===== src/rtl/alu_rsp.sv =====
// alu_rsp: two-stage pipelined ALU with valid/ready request and response ports.
// Stage 1 captures operands and function code. Stage 2 holds the result and flags
// until the consumer takes them.
// Optional feature: define ALU_RSP_FLAGS_EN to add the carry (o_rsp_c) and
// signed-overflow (o_rsp_v) outputs. The default build omits both ports.
module alu_rsp #(
   parameter int WIDTH = 32
) (
   input  logic             clk,
   input  logic             rst_n,
   input  logic             i_req_valid,
   output logic             o_req_ready,
   input  logic [WIDTH-1:0] i_req_a,
   input  logic [WIDTH-1:0] i_req_b,
   input  logic [2:0]       i_req_f,
   output logic             o_rsp_valid,
   input  logic             i_rsp_ready,
   output logic [WIDTH-1:0] o_rsp_y,
   output logic             o_rsp_z,
   output logic             o_rsp_err
`ifdef ALU_RSP_FLAGS_EN
   ,
   output logic             o_rsp_c,
   output logic             o_rsp_v
`endif
);

   localparam logic [2:0] F_AND  = 3'b000;
   localparam logic [2:0] F_OR   = 3'b001;
   localparam logic [2:0] F_ADD  = 3'b010;
   localparam logic [2:0] F_ANDN = 3'b100;
   localparam logic [2:0] F_ORN  = 3'b101;
   localparam logic [2:0] F_SUB  = 3'b110;
   localparam logic [2:0] F_SLT  = 3'b111;

   // Stage 1 registers
   logic             r_s1_valid;
   logic [WIDTH-1:0] r_s1_a;
   logic [WIDTH-1:0] r_s1_b;
   logic [2:0]       r_s1_f;

   // Stage 2 registers (drive the response port directly)
   logic             r_s2_valid;
   logic [WIDTH-1:0] r_y;
   logic             r_z;
   logic             r_err;

   // Held low through reset so req_ready only rises on the first edge after release.
   logic             r_ready_en;

   logic             w_s2_ready;
   logic             w_s2_load;
   logic             w_req_ready;
   logic             w_req_fire;
   logic [WIDTH-1:0] w_add;
   logic [WIDTH-1:0] w_sub;
   logic             w_v_sub;
   logic             w_slt;
   logic [WIDTH-1:0] w_y_next;
   logic             w_err_next;

   // S2 can take new data when empty or when its current result leaves this cycle.
   assign w_s2_ready  = !r_s2_valid || i_rsp_ready;
   assign w_s2_load   = r_s1_valid && w_s2_ready;
   // Ready depends only on registered state and i_rsp_ready, never on i_req_valid.
   assign w_req_ready = r_ready_en && (!r_s1_valid || w_s2_ready);
   assign w_req_fire  = i_req_valid && w_req_ready;

   assign o_req_ready = w_req_ready;
   assign o_rsp_valid = r_s2_valid;
   assign o_rsp_y     = r_y;
   assign o_rsp_z     = r_z;
   assign o_rsp_err   = r_err;

   assign w_add   = r_s1_a + r_s1_b;
   assign w_sub   = r_s1_a - r_s1_b;
   // Subtraction overflows when operand signs differ and the result sign differs from a.
   assign w_v_sub = (r_s1_a[WIDTH-1] ^ r_s1_b[WIDTH-1]) & (w_sub[WIDTH-1] ^ r_s1_a[WIDTH-1]);
   // Signed less-than: sign of the difference, corrected when the subtraction overflowed.
   assign w_slt   = w_sub[WIDTH-1] ^ w_v_sub;

   // Result selection by function code; the one unassigned code flags an error.
   always_comb begin
      w_y_next   = '0;
      w_err_next = 1'b0;
      case (r_s1_f)
         F_AND:   w_y_next = r_s1_a & r_s1_b;
         F_OR:    w_y_next = r_s1_a | r_s1_b;
         F_ADD:   w_y_next = w_add;
         F_ANDN:  w_y_next = r_s1_a & ~r_s1_b;
         F_ORN:   w_y_next = r_s1_a | ~r_s1_b;
         F_SUB:   w_y_next = w_sub;
         F_SLT:   w_y_next = {{(WIDTH-1){1'b0}}, w_slt};
         default: begin
            w_y_next   = '0;
            w_err_next = 1'b1;
         end
      endcase
   end

   // Ready enable: cleared by reset, set on every clock thereafter.
   always_ff @(posedge clk or negedge rst_n) begin
      if (!rst_n) r_ready_en <= 1'b0;
      else        r_ready_en <= 1'b1;
   end

   // Stage 1: capture an accepted request, or empty when its content moves to S2.
   always_ff @(posedge clk or negedge rst_n) begin
      if (!rst_n) begin
         r_s1_valid <= 1'b0;
         r_s1_a     <= '0;
         r_s1_b     <= '0;
         r_s1_f     <= '0;
      end else if (w_req_fire) begin
         r_s1_valid <= 1'b1;
         r_s1_a     <= i_req_a;
         r_s1_b     <= i_req_b;
         r_s1_f     <= i_req_f;
      end else if (w_s2_load) begin
         r_s1_valid <= 1'b0;
      end
   end

   // Stage 2: load a new result when free; data only changes on a load so it is
   // stable while stalled and keeps its last value when empty.
   always_ff @(posedge clk or negedge rst_n) begin
      if (!rst_n) begin
         r_s2_valid <= 1'b0;
         r_y        <= '0;
         r_z        <= 1'b0;
         r_err      <= 1'b0;
      end else if (w_s2_ready) begin
         r_s2_valid <= r_s1_valid;
         if (r_s1_valid) begin
            r_y   <= w_y_next;
            r_z   <= (w_y_next == '0);
            r_err <= w_err_next;
         end
      end
   end

`ifdef ALU_RSP_FLAGS_EN
   logic w_v_add;
   logic w_c_next;
   logic w_v_next;
   logic r_c;
   logic r_v;

   // Addition overflows when both operands share a sign that the sum does not.
   assign w_v_add = ~(r_s1_a[WIDTH-1] ^ r_s1_b[WIDTH-1]) & (w_add[WIDTH-1] ^ r_s1_a[WIDTH-1]);

   // Carry/overflow only meaningful for add and subtract; zero for everything else.
   always_comb begin
      w_c_next = 1'b0;
      w_v_next = 1'b0;
      if (r_s1_f == F_ADD) begin
         w_c_next = (w_add < r_s1_a);     // wrapped sum means a carry out
         w_v_next = w_v_add;
      end else if (r_s1_f == F_SUB) begin
         w_c_next = (r_s1_a >= r_s1_b);   // not-borrow
         w_v_next = w_v_sub;
      end
   end

   // Flag registers follow the same load rule as the stage 2 result.
   always_ff @(posedge clk or negedge rst_n) begin
      if (!rst_n) begin
         r_c <= 1'b0;
         r_v <= 1'b0;
      end else if (w_s2_load) begin
         r_c <= w_c_next;
         r_v <= w_v_next;
      end
   end

   assign o_rsp_c = r_c;
   assign o_rsp_v = r_v;
`endif

endmodule


===== config.mk =====
export PLATFORM = asap7
export DESIGN_NAME = alu_rsp
export DESIGN_NICKNAME = d
export VERILOG_FILES = /design/src/rtl/alu_rsp.sv
export SDC_FILE = /design/constraint.sdc
export NUM_CORES = 1
export LEC_CHECK = 0
export ABC_AREA = 1
export BUFFER_PORTS_ARGS = -buffer_cell BUFx2_ASAP7_75t_R
export CORE_UTILIZATION = 67
export CORNER = BC
export CTS_CLUSTER_SIZE = 20
export DETAILED_ROUTE_END_ITERATION = 7
export PLACE_DENSITY_LB_ADDON = 0.25
export SKIP_LAST_GASP = 1
export SLEW_MARGIN = 20
export SYNTH_ARGS = -nofsm -noshare
export SYNTH_HDL_FRONTEND = slang
export SYNTH_SLANG_ARGS = --single-unit

===== constraint.sdc =====
# times in ps, capacitances in fF
create_clock -name clk -period 700 [get_ports clk]
set_input_delay 70 -clock clk [delete_from_list [all_inputs] [get_ports clk]]
set_output_delay 70 -clock clk [all_outputs]
set_load 1 [all_outputs]

===== asap7_excerpts/config.mk =====
# Some lines of asap7/config.mk
# A value set with ?= is a default, which the design's own settings replace.
export DONT_USE_CELLS          = *x1p*_ASAP7* *xp*_ASAP7*
export DONT_USE_CELLS          += SDF* ICG*
export PLACE_DENSITY ?= 0.60
export MIN_ROUTING_LAYER       ?= M2
export MIN_CLK_ROUTING_LAYER   ?= M4
export MAX_ROUTING_LAYER       ?= M7

===== asap7_excerpts/tech.lef =====
# Some lines of asap7/lef/asap7_tech_1x_201209.lef
LAYER M2
  TYPE ROUTING ;
  DIRECTION HORIZONTAL ;
  WIDTH 0.018 ;
  PITCH 0.045 0.036 ;
END M2
LAYER M3
  TYPE ROUTING ;
  DIRECTION VERTICAL ;
  PITCH 0.036 ;
  WIDTH 0.018 ;
END M3
LAYER M4
  TYPE ROUTING ;
  DIRECTION HORIZONTAL ;
  PITCH 0.048 ;
  WIDTH 0.024 ;
END M4
LAYER M5
  TYPE ROUTING ;
  DIRECTION VERTICAL ;
  PITCH 0.048 ;
  WIDTH 0.024 ;
END M5
LAYER M6
  TYPE ROUTING ;
  DIRECTION HORIZONTAL ;
  PITCH 0.064 ;
  WIDTH 0.032 ;
END M6
LAYER M7
  TYPE ROUTING ;
  DIRECTION VERTICAL ;
  PITCH 0.064 ;
  WIDTH 0.032 ;
  TYPE ROUTING ;
  DIRECTION VERTICAL ;
END M7
# Some lines of asap7/lef/asap7sc7p5t_28_R_1x_220121a.lef
SITE asap7sc7p5t
  CLASS CORE ;
  SIZE 0.054 BY 0.270 ;
END asap7sc7p5t

===== asap7_excerpts/setRC.tcl =====
# Some lines of asap7/setRC.tcl
# Resistance in kohm and capacitance in fF, per um of wire. Final timing uses extracted values instead.
set_layer_rc -layer M2 -resistance 4.62311E-02 -capacitance 1.84542E-01
set_layer_rc -layer M3 -resistance 3.63251E-02 -capacitance 1.53955E-01
set_layer_rc -layer M4 -resistance 2.03083E-02 -capacitance 1.89434E-01
set_layer_rc -layer M5 -resistance 1.93005E-02 -capacitance 1.71593E-01
set_layer_rc -layer M6 -resistance 1.18619E-02 -capacitance 1.76146E-01
set_layer_rc -layer M7 -resistance 1.25311E-02 -capacitance 1.47030E-01
set_wire_rc -signal -resistance 3.23151E-02 -capacitance 1.73323E-01
set_wire_rc -clock -resistance 5.13971E-02 -capacitance 1.44549E-01

===== asap7_excerpts/cells.lib =====
/* An excerpt, not the whole library; the values are those that the flow read. Cells: for some kinds
   of gate, the type with the most total area after synthesis (run 1). Some cells of the worst setup
   path after layout (run 1) are included. Delay tables are given for some arcs of that path. Units
   and nominal conditions, the same in each file, are given once. Everything else is left out. */
/* asap7/lib/NLDM/asap7sc7p5t_OA_RVT_FF_nldm_211120.lib.gz */
library (asap7sc7p5t_OA_RVT_FF_nldm_211120) {
  delay_model : table_lookup;
  capacitive_load_unit (1,ff);
  leakage_power_unit : "1pW";
  time_unit : "1ps";
  voltage_unit : "1V";
  input_threshold_pct_fall : 50;
  input_threshold_pct_rise : 50;
  nom_temperature : 0;
  nom_voltage : 0.77;
  output_threshold_pct_fall : 50;
  output_threshold_pct_rise : 50;
  slew_lower_threshold_pct_fall : 10;
  slew_lower_threshold_pct_rise : 10;
  slew_upper_threshold_pct_fall : 90;
  slew_upper_threshold_pct_rise : 90;
  operating_conditions (PVT_0P77V_0C) {
    process : 1;
    temperature : 0;
    voltage : 0.77;
  }
  cell (OAI21x1_ASAP7_75t_R) {
    area : 0.11664;
    leakage_power () {
      value : 91.5746;
    }
    pin (Y) {
      direction : output;
      function : "(!A1 * !A2) + (!B)";
    }
    pin (A1) {
      direction : input;
      capacitance : 1.23921;
    }
    pin (A2) {
      direction : input;
      capacitance : 1.07892;
    }
    pin (B) {
      direction : input;
      capacitance : 1.37889;
    }
  }
}
/* asap7/lib/NLDM/asap7sc7p5t_SIMPLE_RVT_FF_nldm_211120.lib.gz */
library (asap7sc7p5t_SIMPLE_RVT_FF_nldm_250407) {
  lu_table_template (delay_template_7x7) {
    variable_1 : input_net_transition;
    variable_2 : total_output_net_capacitance;
  }
  cell (AND3x1_ASAP7_75t_R) {
    area : 0.08748;
    pin (Y) {
      direction : output;
      function : "(A * B * C)";
      timing () {
        related_pin : "B";
        timing_sense : positive_unate;
        timing_type : combinational;
        cell_rise (delay_template_7x7) {
          index_1 ("5, 10, 20, 40, 80, 160, 320");
          index_2 ("0.72, 1.44, 2.88, 5.76, 11.52, 23.04, 46.08");
          values ( \
            "16.7725, 19.377, 23.8259, 31.8249, 47.072, 77.2787, 137.556", \
            "17.7186, 20.3156, 24.7689, 32.771, 48.0234, 78.2219, 138.515", \
            "19.5793, 22.1907, 26.653, 34.652, 49.9277, 80.1295, 140.418", \
            "22.2795, 24.9614, 29.5257, 37.6974, 53.023, 83.2383, 143.532", \
            "26.2325, 28.9676, 33.5729, 41.7565, 57.2065, 87.5833, 147.897", \
            "31.7725, 34.6854, 39.4779, 47.7063, 63.1082, 93.4879, 153.993", \
            "39.2848, 42.629, 47.7858, 56.3258, 71.9671, 102.407, 162.912" \
          );
        }
      }
    }
    pin (A) {
      direction : input;
      capacitance : 0.653322;
    }
    pin (B) {
      direction : input;
      capacitance : 0.612447;
    }
    pin (C) {
      direction : input;
      capacitance : 0.645417;
    }
  }
  cell (NAND2x1_ASAP7_75t_R) {
    area : 0.08748;
    pin (Y) {
      direction : output;
      function : "(!A) + (!B)";
      timing () {
        related_pin : "B";
        timing_sense : negative_unate;
        timing_type : combinational;
        cell_rise (delay_template_7x7) {
          index_1 ("5, 10, 20, 40, 80, 160, 320");
          index_2 ("0.72, 1.44, 2.88, 5.76, 11.52, 23.04, 46.08");
          values ( \
            "6.22961, 8.31209, 12.2772, 19.9626, 35.14, 65.3641, 125.764", \
            "7.80387, 9.91639, 13.8902, 21.6295, 36.8554, 67.1283, 127.512", \
            "10.0462, 12.84, 17.2648, 25.0184, 40.2995, 70.6058, 131.058", \
            "13.3297, 16.99, 22.7989, 31.8865, 47.2529, 77.6117, 138.115", \
            "18.2496, 23.0692, 30.6842, 42.7136, 61.0688, 91.7357, 152.261", \
            "25.8527, 32.0535, 42.1948, 58.0262, 82.2779, 119.461, 180.477", \
            "38.1517, 46.3585, 59.5284, 80.5217, 112.785, 161.697, 236.168" \
          );
        }
      }
    }
    pin (A) {
      direction : input;
      capacitance : 1.07898;
    }
    pin (B) {
      direction : input;
      capacitance : 1.08055;
    }
  }
  cell (NOR2x1_ASAP7_75t_R) {
    area : 0.08748;
    cell_leakage_power : 45.8729;
    leakage_power () {
      value : 45.8729;
    }
    pin (Y) {
      direction : output;
      function : "(!A * !B)";
      timing () {
        related_pin : "A";
        timing_sense : negative_unate;
        timing_type : combinational;
        cell_rise (delay_template_7x7) {
          index_1 ("5, 10, 20, 40, 80, 160, 320");
          index_2 ("0.72, 1.44, 2.88, 5.76, 11.52, 23.04, 46.08");
          values ( \
            "6.86443, 8.7756, 12.5136, 19.903, 34.6269, 64.0376, 122.84", \
            "8.09743, 10.0696, 13.8263, 21.2394, 35.9857, 65.4102, 124.214", \
            "9.68593, 12.0373, 16.2116, 23.694, 38.4751, 67.9067, 126.715", \
            "11.8207, 14.7139, 19.708, 28.227, 43.2802, 72.8003, 131.671", \
            "14.3046, 18.1744, 24.5239, 34.8944, 52.2046, 82.3969, 141.324", \
            "17.0951, 22.3245, 30.7872, 44.084, 65.2124, 100.05, 160.623", \
            "20.6172, 27.5904, 38.7637, 56.2782, 83.3718, 126.063, 195.986" \
          );
        }
      }
    }
    pin (A) {
      direction : input;
      capacitance : 1.08944;
    }
    pin (B) {
      direction : input;
      capacitance : 1.10419;
    }
  }
}
/* asap7/lib/NLDM/asap7sc7p5t_SEQ_RVT_FF_nldm_220123.lib */
library (asap7sc7p5t_SEQ_RVT_FF_nldm_220123) {
  cell (DFFASRHQNx1_ASAP7_75t_R) {
    area : 0.37908;
    leakage_power () {
      value : 190.671;
    }
    pin (QN) {
      direction : output;
      function : "IQN";
    }
    pin (CLK) {
      direction : input;
      capacitance : 0.503152;
    }
    pin (D) {
      direction : input;
      capacitance : 0.623429;
    }
    pin (RESETN) {
      direction : input;
      capacitance : 0.802909;
    }
    pin (SETN) {
      direction : input;
      capacitance : 1.16446;
    }
    ff (IQN,IQNN) {
      clear : "!SETN";
      clocked_on : "CLK";
      next_state : "!D";
      preset : "!RESETN";
    }
  }
}

=== Yosys cells after proc, flatten, opt, wreduce, memory -nomap -nowiden ===
Cells that the tools add are included.

* Register bits: 104
* Input bits: 71
* Word-level logic and storage cells: 42

* Reductions and logical operators: 12
* Mux-type cells: 4
* $add $sub $neg: 2
* Eq/ne operators: 6
* Bitwise operators: 9

{| class="wikitable"
|+ Operators with widths
! kind !! count
|-
| case mux 32 bit (7 select lines) || 1
|-
| bitwise AND 32 bit || 2
|-
| bitwise OR 32 bit || 2
|-
| adder 32 bit || 1
|-
| logical NOT 32 bit || 1
|-
| NOT 32 bit || 1
|-
| subtractor 32 bit || 1
|-
| equality test 3 bit, second input constant || 4
|-
| OR reduction 7 bit || 1
|-
| equality test 3 x 1 -> 1 bit, second input constant || 1
|-
| equality test 3 x 2 -> 1 bit, second input constant || 1
|-
| logical AND 1 bit || 3
|-
| logical NOT 3 bit || 1
|-
| two-way mux 1 bit || 3
|-
| bitwise XOR 1 bit || 3
|-
| logical NOT 1 bit || 2
|-
| logical OR 1 bit || 2
|-
| AND reduction 2 bit || 1
|-
| nonzero test 2 bit || 1
|-
| bitwise AND 1 bit || 1
|}

=== Logic depth before layout (Yosys ltp) ===
Gate-level depths: netlist (run 1).

* Depth in word-level cells: 6
* Gate-level depth with buffers: 18
* Mapped depth without buffers: 17

=== Worst setup path before layout (run 1) ===
No wires, ideal clock.

* Path kind: flip-flop to flip-flop
* Start: register r_s1_b[1]
* End: register r_z (netlist: o_rsp_z)
* Stages on the path, launching flop included: 17
* Period minus slack after synthesis: 313.3 ps
* Arrival time: 298.3 ps
* Path slack: 386.7 ps
* Path buffers: 1
* Setup time: 15.0 ps
* Path through: DFFASRHQNx1 BUFx3 INVx1 FAx1 INVx1 NAND2x1 AOI21x1 AO21x1 AO21x1 XOR2x1 NAND2x1 NAND2x2 NOR2x1 NAND2x1 NOR2x1 NAND2x1 OAI21x1

* Word-level cells in the longest chain between the ends: 6

{| class="wikitable"
|+ Ends and longest elaborated chain
! item !! RTL line !! RTL
|-
| from (decl) || 39 || <nowiki>logic [WIDTH-1:0] r_s1_b;</nowiki>
|-
| from (signal assigned) || 117 || <nowiki>r_s1_b <= i_req_b;</nowiki>
|-
| subtractor 32 bit || 76 || <nowiki>assign w_sub = r_s1_a - r_s1_b;</nowiki>
|-
| bitwise XOR 1 bit || 78 || <nowiki>assign w_v_sub = (r_s1_a[WIDTH-1] ^ r_s1_b[WIDTH-1]) & (w_sub[WIDTH-1] ^ r_s1_a[WIDTH-1]);</nowiki>
|-
| bitwise AND 1 bit || 78 ||
|-
| bitwise XOR 1 bit || 80 || <nowiki>assign w_slt = w_sub[WIDTH-1] ^ w_v_sub;</nowiki>
|-
| case mux 32 bit (7 select lines) (*) || 86 || <nowiki>case (r_s1_f)</nowiki>
|-
| logical NOT 32 bit (*) || 136 || <nowiki>r_z <= (w_y_next == '0);</nowiki>
|-
| to (signal assigned) || 136 ||
|-
| to (decl) || 45 || <nowiki>logic r_z;</nowiki>
|}

Every way passes the cells marked *; elsewhere a longest branch is shown, timed or not.
A chain may end at the register's enable or synchronous reset.

=== Final worst setup path (run 1) ===
* Start: register r_s1_f[1]
* End: register r_z (netlist: o_rsp_z)

* Word-level cells in the longest chain between the ends: 3

{| class="wikitable"
|+ Ends and longest elaborated chain
! item !! RTL line !! RTL
|-
| from (decl) || 40 || <nowiki>logic [2:0] r_s1_f;</nowiki>
|-
| from (signal assigned) || 118 || <nowiki>r_s1_f <= i_req_f;</nowiki>
|-
| equality test 3 bit, or another cell as far along || 86 ||
|-
| case mux 32 bit (7 select lines) (*) || 86 ||
|-
| logical NOT 32 bit (*) || 136 ||
|}

Marked as above.

=== Use of the excerpt's cells after synthesis (run 1) ===
{| class="wikitable"
|+ Instances and area
! cell type !! count !! total area (um^2)
|-
| DFFASRHQNx1 || 104 || 39.424
|-
| NOR2x1 || 235 || 20.558
|-
| OAI21x1 || 134 || 15.630
|-
| NAND2x1 || 150 || 13.122
|-
| AND3x1 || 13 || 1.137
|-
| other types (37) || 855 || 83.339
|-
| all cells || 1491 || 173.210
|}

=== Worst setup path after layout (run 1), arc by arc ===
Loads are pin plus wire capacitance. Wire resistance can move a delay away from a plain table lookup.

* Path kind: flip-flop to flip-flop
* Launch clock arrival: 51.9 ps

{| class="wikitable"
|+ Arcs
! cell type !! arc !! transitions !! wire delay to the input (ps) !! input slew (ps) !! fanout !! output load (fF) !! cell delay (ps) !! arrival at the output (ps)
|-
| DFFASRHQNx1 || CLK->QN || rise->fall || 0.0 || 23.9 || 16 || 11.82 || 77.1 || 128.9
|-
| INVx1 || A->Y || fall->rise || 0.7 || 71.3 || 24 || 22.87 || 84.1 || 213.8
|-
| AND3x1 || B->Y || rise->rise || 3.2 || 150.5 || 17 || 23.46 || 91.0 || 308.0
|-
| INVx1 || A->Y || rise->fall || 2.2 || 151.9 || 14 || 19.20 || 87.8 || 398.0
|-
| NOR2x1 || A->Y || fall->rise || 1.1 || 134.3 || 1 || 1.12 || 18.8 || 417.9
|-
| NOR2x1 || A->Y || rise->fall || 0.1 || 25.6 || 2 || 2.21 || 16.3 || 434.3
|-
| NAND2x1 || A->Y || fall->rise || 0.1 || 18.9 || 1 || 1.16 || 13.4 || 447.8
|-
| NOR2x1 || B->Y || rise->fall || 0.1 || 14.4 || 1 || 1.54 || 10.3 || 458.2
|-
| NAND3x1 || A->Y || fall->rise || 0.1 || 15.5 || 1 || 1.70 || 13.2 || 471.5
|-
| NOR3x1 || A->Y || rise->fall || 0.2 || 26.0 || 1 || 1.40 || 13.3 || 484.9
|-
| NAND2x1 || B->Y || fall->rise || 0.2 || 17.0 || 1 || 1.43 || 11.8 || 496.9
|-
| NOR2x1 || A->Y || rise->fall || 0.2 || 14.3 || 1 || 1.12 || 10.6 || 507.7
|-
| NAND2x1 || B->Y || fall->rise || 0.1 || 12.7 || 1 || 1.16 || 9.8 || 517.6
|-
| OAI21x1 || A2->Y || rise->fall || 0.1 || 13.6 || 1 || 0.69 || 7.4 || 525.1
|}

* Arrival time: 525.1 ps
* Data required time: 749.1 ps
* Path slack: 224.0 ps

==> results of run 1 <==
==> final cells by class <==
class	count	area, um2	area share
Clock inverter	6	1.11	0.00599
Tie cell	105	4.59	0.0248
Timing Repair Buffer	112	8.25	0.0446
Inverter	201	9.10	0.0492
Sequential cell	104	39.4	0.213
Tap cell	118	3.44	0.0186
Multi-Input combinational cell	1107	118	0.638
Clock buffer	10	0.991	0.00536
==> sequential cells by signal (all words and copies together) (netlist names) <==
signal	cells
o_rsp_err	1
o_rsp_y	32
o_rsp_z	1
r_s1_a	32
r_s1_b	32
r_s1_valid	1
o_rsp_valid	1
r_s1_f	3
r_ready_en	1
==> critical path, cell delays in order, from the launching register on <==
cell and delay (ps):
DFFASRHQNx1 77, INVx1 84, AND3x1 91, INVx1 88, NOR2x1 19, NOR2x1 16
NAND2x1 13, NOR2x1 10, NAND3x1 13, NOR3x1 13, NAND2x1 12, NOR2x1 11
NAND2x1 10, OAI21x1 7
==> routing by layer <==
metal | GRT usage | vias to the layer above
M7 | 0 | -
M6 | 0 | 0
M5 | 0.0262 | 5
M4 | 0.0324 | 85
M3 | 0.261 | 874
M2 | 0.371 | 6800
M1 | - | 4933
==> cells in the mapped netlist (4+ instances only) <==
| cell | count | area [um2] |
|---|---|---|
| AO21x1 | 170 | 14.9 |
| NOR2x2 | 22 | 3.21 |
| DFFASRHQNx1 | 104 | 39.4 |
| BUFx2 | 43 | 3.13 |
| XNOR2x2 | 43 | 6.90 |
| INVx1 | 186 | 8.14 |
| OR2x2 | 8 | 0.700 |
| NOR3x1 | 9 | 1.44 |
| XOR2x2 | 43 | 6.90 |
| NAND2x1 | 150 | 13.1 |
| NOR2x1 | 235 | 20.6 |
| MAJx2 | 10 | 1.31 |
| OA21x2 | 5 | 0.510 |
| XOR2x1 | 5 | 0.875 |
| OA22x2 | 9 | 1.31 |
| OA211x2 | 10 | 1.17 |
| BUFx3 | 25 | 2.19 |
| AND2x2 | 60 | 5.25 |
| INVx2 | 11 | 0.642 |
| AND2x4 | 5 | 0.729 |
| AOI22x1 | 4 | 0.583 |
| OAI22x1 | 5 | 0.729 |
| BUFx6f | 6 | 0.875 |
| AND3x1 | 13 | 1.14 |
| OAI21x1 | 134 | 15.6 |
| NAND3x1 | 16 | 2.57 |
| NAND2x2 | 18 | 2.62 |
| AOI21x1 | 120 | 14.0 |
==> kinds of logic after synthesis <==
logic type               share of synthesized area
AND/OR/NAND/NOR                              0.299
flip-flops                                   0.228
other                                     0.000253
AO/OA/AOI/OAI                                0.288
XOR/XNOR                                    0.0847
adder cells (fa/ha/maj)                    0.00993
buffers and inverters                       0.0909
==> cells in the final DEF (no fill, tap or decap), types with 11 or more instances in the layout <==
master	instances
AO21x1	170
INVx1	186
NOR2x2	22
BUFx2	107
XNOR2x2	43
NAND2x1	150
DFFASRHQNx1	104
OAI21x1	134
NOR2x1	235
AND2x2	59
XOR2x2	43
INVx2	11
TIEHIx1	105
AND3x1	13
AOI21x1	120
NAND3x1	16
NAND2x2	18
==> path summary, 6_finish.rpt <==
check / from / endpoint / slack (ps)
setup / recovery: r_s1_f[1]$_DFFE_PN0P_ / o_rsp_z$_DFFE_PN0P_ / 224
hold / removal: i_req_a[8] / r_s1_a[8]$_DFFE_PN0P_ / 25
setup reg to reg: r_s1_f[1]$_DFFE_PN0P_ / o_rsp_z$_DFFE_PN0P_ / 224
hold reg to reg: o_rsp_y[27]$_DFFE_PN0P_ / o_rsp_y[27]$_DFFE_PN0P_ / 48
max in group asynchronous: rst_n / r_s1_b[24]$_DFFE_PN0P_ / 548
min in group asynchronous: rst_n / o_rsp_y[1]$_DFFE_PN0P_ / 38
==> power by group through the flow <==
stage | Sequential, mW | Combinational (mW) | Clock (mW)
floorplan | 0.285 | 0.883 | 0
CTS | 0.318 | 0.966 | 0.131
global placement | 0.322 | 0.955 | 0
global route | 0.323 | 1.01 | 0.137
finish | 0.319 | 0.971 | 0.129
detailed placement | 0.324 | 0.964 | 0
==> through the flow <==
stage                     instance area [um2]  utilization  setup WS (ps)  hold WS [ps]
after floorplan                           178            -            387          48.8
after global placement                    183        0.716            235          47.7
after detailed placement                  183        0.716            228          48.0
after CTS                                 185        0.724            225          24.4
after global routing                      185        0.724            208          22.4
final                                     185        0.724            224          25.4
==> impl_results.md, run 1 <==
- Vias per cell: 7.20
- First-pass GRT wire length: 5.87 mm
- Leakage: 100 nW
- Initial Utilization: 0.678
- Total Power: 1.42 mW
- Sequential share of power: 0.225
- Remaining Overflow, GRT: 0
- Max VDD drop: 3.44 mV
- Worst endpoint required time: 749 ps
- Num rows: 59
- Setup crit start kind: register
- Synth Flop Type: DFFASRHQNx1
- Combinational power share: 0.684
- Avg Cell Area, Syn: 0.116 um2
- Status: finished clean
- Placed insts: 1747
- Root Buffer Master: BUFx4
- Sw Ratio: 0.517
- Worst slew pin tran: 180 ps
- Ys async rst share: 1.00
- Clock Power Share: 0.091
- Setup TNS: 0 ps
- Clock Latency Late Sink: 54 ps
- Die area: 327 um2
- Final setup fails: 0
- DRT M2 WL: 1.42 mm
- Worst Path Arrival: 525 ps
- Post-Route WL: 3.68 mm
- Cts bufs inserted: 9
- Hold path cells: 2
- Fin cells: 1763
- RePlAce Congestion: 0.666
- Synth cell types: 42
- Clock H-tree levels: 3
- Post-CTS Resized: 0
- Vias in the first global route: 11664
- # DRC: 0
- Worst min-delay path class: primary input to register
- Fin nets: 1713
- Drt pass-1 iters: 4
- Setup bufs post-CTS: 0
- Routed wl M4: 513 um
- Crit end category: register
- Fin crit share: 0.680
- Final Critical Period: 476 ps
- WS Path Type: register to register
- # IOs: 107
- Port Buffer Count: 106
- Vias: 12697
- Max Cap Violations: 0
- Clock slew at reported path FFs: 27 ps
- Critical-path maximum fanout: 24
- Die height: 18.1 um
- Sink Count: 104
- FMAX: 2.10 GHz
- Violation count after the first detailed-route iteration: 237
- Die width: 18.1 um
- Syn. warnings: 1
- Worst slew margin: 0.438
- GRT Total Usage: 0.140
- Fillcell total: 1453
- CTS tree: built
- Fin. Hold Viols: 0
- Deepest clock path buffer count: 2
- Largest net degree at the start of global routing: 85
- RSZ-0062 raised after global routing: no
- Cells after Synth: 1491
- PwrDens: 7670 nW/um2
- Post-CTS Hold Fix Bufs: 0
- HPWL Detailed: 3.10 mm
- Area grow syn2layout: 6.78%
- Final slew viol count: 0
- Mapped Area: 173 um2
- Average wire per standard cell: 2.09 um
- Cell Int Power: 0.685 mW
- Flop and latch count out of synthesis: 104
- Sw Pwr: 0.734 mW
- DR WL M3: 1.66 mm
- R2r worst-path depth: 13
- N_diodes: 0
- Fraction of layout cells with a size suffix above 1: 0.229
- Core Box Area: 255 um2
- Setup Skew: 5.63 ps
- DR top layer: M6
- Seq/Total Area, Yosys: 0.228
- Routed Antenna Nets: 0
Power figures use the tool's default switching activity.
==> run 2, diff against run 1 <==
--- a/config.mk
+++ b/config.mk
@@ -7,7 +7,7 @@
 export LEC_CHECK = 0
 export ABC_AREA = 1
 export BUFFER_PORTS_ARGS = -buffer_cell BUFx2_ASAP7_75t_R
-export CORE_UTILIZATION = 67
+export CORE_UTILIZATION = 56
 export CORNER = BC
 export CTS_CLUSTER_SIZE = 20
 export DETAILED_ROUTE_END_ITERATION = 7
==> constraint.sdc (replaced) <==
# times in ps, capacitances in fF
create_clock -name clk -period 430 [get_ports clk]
set_input_delay 43 -clock clk [delete_from_list [all_inputs] [get_ports clk]]
set_output_delay 43 -clock clk [all_outputs]
set_load 1 [all_outputs]
==> impl_results.md, run 2 (same netlist as run 1, synthesis figures left out) <==
- Storage cell area: 39.4 um2 (unchanged)
- Deepest clock path buffer count: 2 (unchanged)
- Critical-path maximum fanout: 9 (-63%)
- Worst endpoint required time: 470 ps (-279 ps)
- Average wire per standard cell: 2.08 um (-0.70%)
- CP dominant cell by count: NAND2x1
- DRT M2 WL: 1.52 mm (+6.9%)
- Setup TNS: 0 ps (unchanged)
- N_diodes: 0 (unchanged)
- Worst slew margin: 0.247 (-0.191)
- Fraction of layout cells with a size suffix above 1: 0.264 (+0.0349)
- Die area: 384 um2 (+17%)
- Vias in the first global route: 11705 (+0.35%)
- # DRC: 0 (unchanged)
- Crit path cell chain: INVx1, FAx1, INVx1, NAND2x1, AOI21x1, AO21x1, AO21x1, XOR2x1, NAND2x1, NAND2x2, NOR2x1, NAND2x1, NOR2x1, NAND2x1, OAI21x1
- Remaining Overflow, GRT: 0 (unchanged)
- R2r worst-path depth: 15 (+2)
- Most frequent cells in the layout: NOR2x1 (235), INVx1 (186), BUFx2 (175)
- Drt pass-1 iters: 4 (unchanged)
- PwrDens: 12200 nW/um2 (+59%)
- Port Buffer Count: 106 (unchanged)
- Crit-path slowest cell: DFFASRHQNx1
- Routed Antenna Nets: 0 (unchanged)
- DR WL M3: 1.76 mm (+6.0%)
- Largest net degree at the start of global routing: 86 (+1.2%)
- FMAX: 2.75 GHz (+31%)
- WS Path Type: register to register
- RSZ-0062 raised after global routing: no
- Max stage delay on crit path: 74 ps (-17 ps)
- Clock slew at reported path FFs: 23 ps (-4 ps)
- Die width: 19.6 um (+8.3%)
- Clock Latency Late Sink: 54 ps (about the same)
- Grt M3 use: 0.233 (-0.0281)
- Cts bufs inserted: 9 (unchanged)
- Initial Utilization: 0.571 (-0.107)
- Fin crit share: 0.845 (+0.165)
- Max VDD drop: 3.17 mV (-8.0%)
- Leakage: 104 nW (+3.9%)
- # IOs: 107 (unchanged)
- Sink Count: 104 (unchanged)
- Critical path launch point: r_s1_b[1]$_DFFE_PN0P_
- GR M2 Demand/Resource: 0.317 (-0.0536)
- Final Critical Period: 363 ps (-113 ps)
- Multi-input gate area: 118 um2 (unchanged)
- Commonest non-fill, non-tap cell in the layout: NOR2x1
- Num rows: 64 (+8.5%)
- Max Cap Violations: 0 (unchanged)
- Vias: 13071 (+2.9%)
- Die height: 19.6 um (+8.3%)
- Final setup fails: 0 (unchanged)
- Fin. Hold Viols: 0 (unchanged)
- HPWL Detailed: 3.20 mm (+3.1%)
- Routed wl M4: 475 um (-7.4%)
- Status: finished clean
- Post-Route WL: 3.84 mm (+4.3%)
- Area grow syn2layout: 10.1%
- Number of buffer and inverter stages on the critical path: 2 (unchanged)
- Setup crit start kind: register
- WP depth: 15 (+2)
- Violation count after the first detailed-route iteration: 241 (+1.7%)
- First-pass GRT wire length: 6.02 mm (+2.6%)
- Worst Path Arrival: 404 ps (-122 ps)
- CTS tree: built
- Crit end category: register
- Crit path to: o_rsp_z$_DFFE_PN0P_
- RePlAce Congestion: 0.666 (about the same)
- Worst min-delay path class: primary input to asynchronous set/reset pin
- Reg2reg setup slack: 67 ps (-157 ps)
- Fillcell total: 1785 (+23%)
- Final slew viol count: 0 (unchanged)
- Worst slew pin tran: 241 ps (+61.3 ps)
- Root Buffer Master: BUFx4
- M4 GRT Util: 0.0291 (-0.00329)
- Reg2reg start: r_s1_b[1]$_DFFE_PN0P_
- Vias per cell: 7.06 (-1.9%)
- GRT Total Usage: 0.124 (-0.0168)
- Setup Skew: 4.10 ps (-1.53 ps)
- Total Power: 2.32 mW (+64%)
- Top Usage Layer GRT: M2
- Fin nets: 1791 (+4.6%)
- Clock H-tree levels: 3 (unchanged)
- Reg2reg end: o_rsp_z$_DFFE_PN0P_
- CP top delay family: compound AO/OA/AOI/OAI gates
- Core Box Area: 303 um2 (+19%)
[run 2: cell types whose count changed in the layout (fill, tap and decap cells not counted)]
cell,before,now
BUFx2,107,175
INVx4,2,3
BUFx3,6,14
BUFx8,0,2
CKINVDCx6p67,2,0
BUFx6f,0,2
INVx3,2,4
INVx5,4,1
[run 2: how the worst min path moves through the flow]
stage / from / endpoint
after floorplan: rst_n / o_rsp_err$_DFFE_PN0P_
after global placement: o_rsp_err$_DFFE_PN0P_ / o_rsp_err$_DFFE_PN0P_
after detailed placement: o_rsp_y[18]$_DFFE_PN0P_ / o_rsp_y[18]$_DFFE_PN0P_
after CTS: i_req_b[1] / r_s1_b[1]$_DFFE_PN0P_
after global routing: rst_n / r_s1_a[26]$_DFFE_PN0P_
final: rst_n / r_s1_a[26]$_DFFE_PN0P_
[run 2: layout make-up]
class,instances,area share
multi-input cells,1107,0.619
clock inverters,4,0.00176
clock buffers,12,0.00703
inverters,201,0.0477
repair buffers,190,0.0744
well taps,128,0.0196
tie cells,105,0.0241
flip-flops and latches,104,0.207
[run 2: timing repair]
| action | CTS | global route |
|---|---|---|
| endpoints found under the hold margin | 78 | 1 |
| endpoints found under the setup margin | 0 | 0 |
| setup buffers | 0 | 0 |
| gates resized for setup | 0 | 0 |
| hold buffers | 67 | 1 |
[run 2: stage by stage]
stage	utilization	hold WS, ps	instances	worst slack [ps]	cell area [um2]
floorplan	-	26.1	1595	117	178
global placement	0.607	47.7	1767	77.9	184
detailed placement	0.607	47.8	1767	72.8	184
CTS	0.629	0.0427	1850	69.7	191
global route	0.629	0.922	1851	55.7	191
finish	0.629	2.15	1851	66.6	191
[run 2: power breakdown]
part	internal [mW]	switching [mW]
Combinational	0.646	0.956
Sequential	0.412	0.0995
Clock	0.0799	0.128
Total	1.14	1.18
[run 2: routing by layer]
layer	up-vias	part of all wire
M1	5089	-
M2	7119	0.40
M3	800	0.46
M4	61	0.12
M5	2	0.021
M6	0	0.00052
M7	-	0
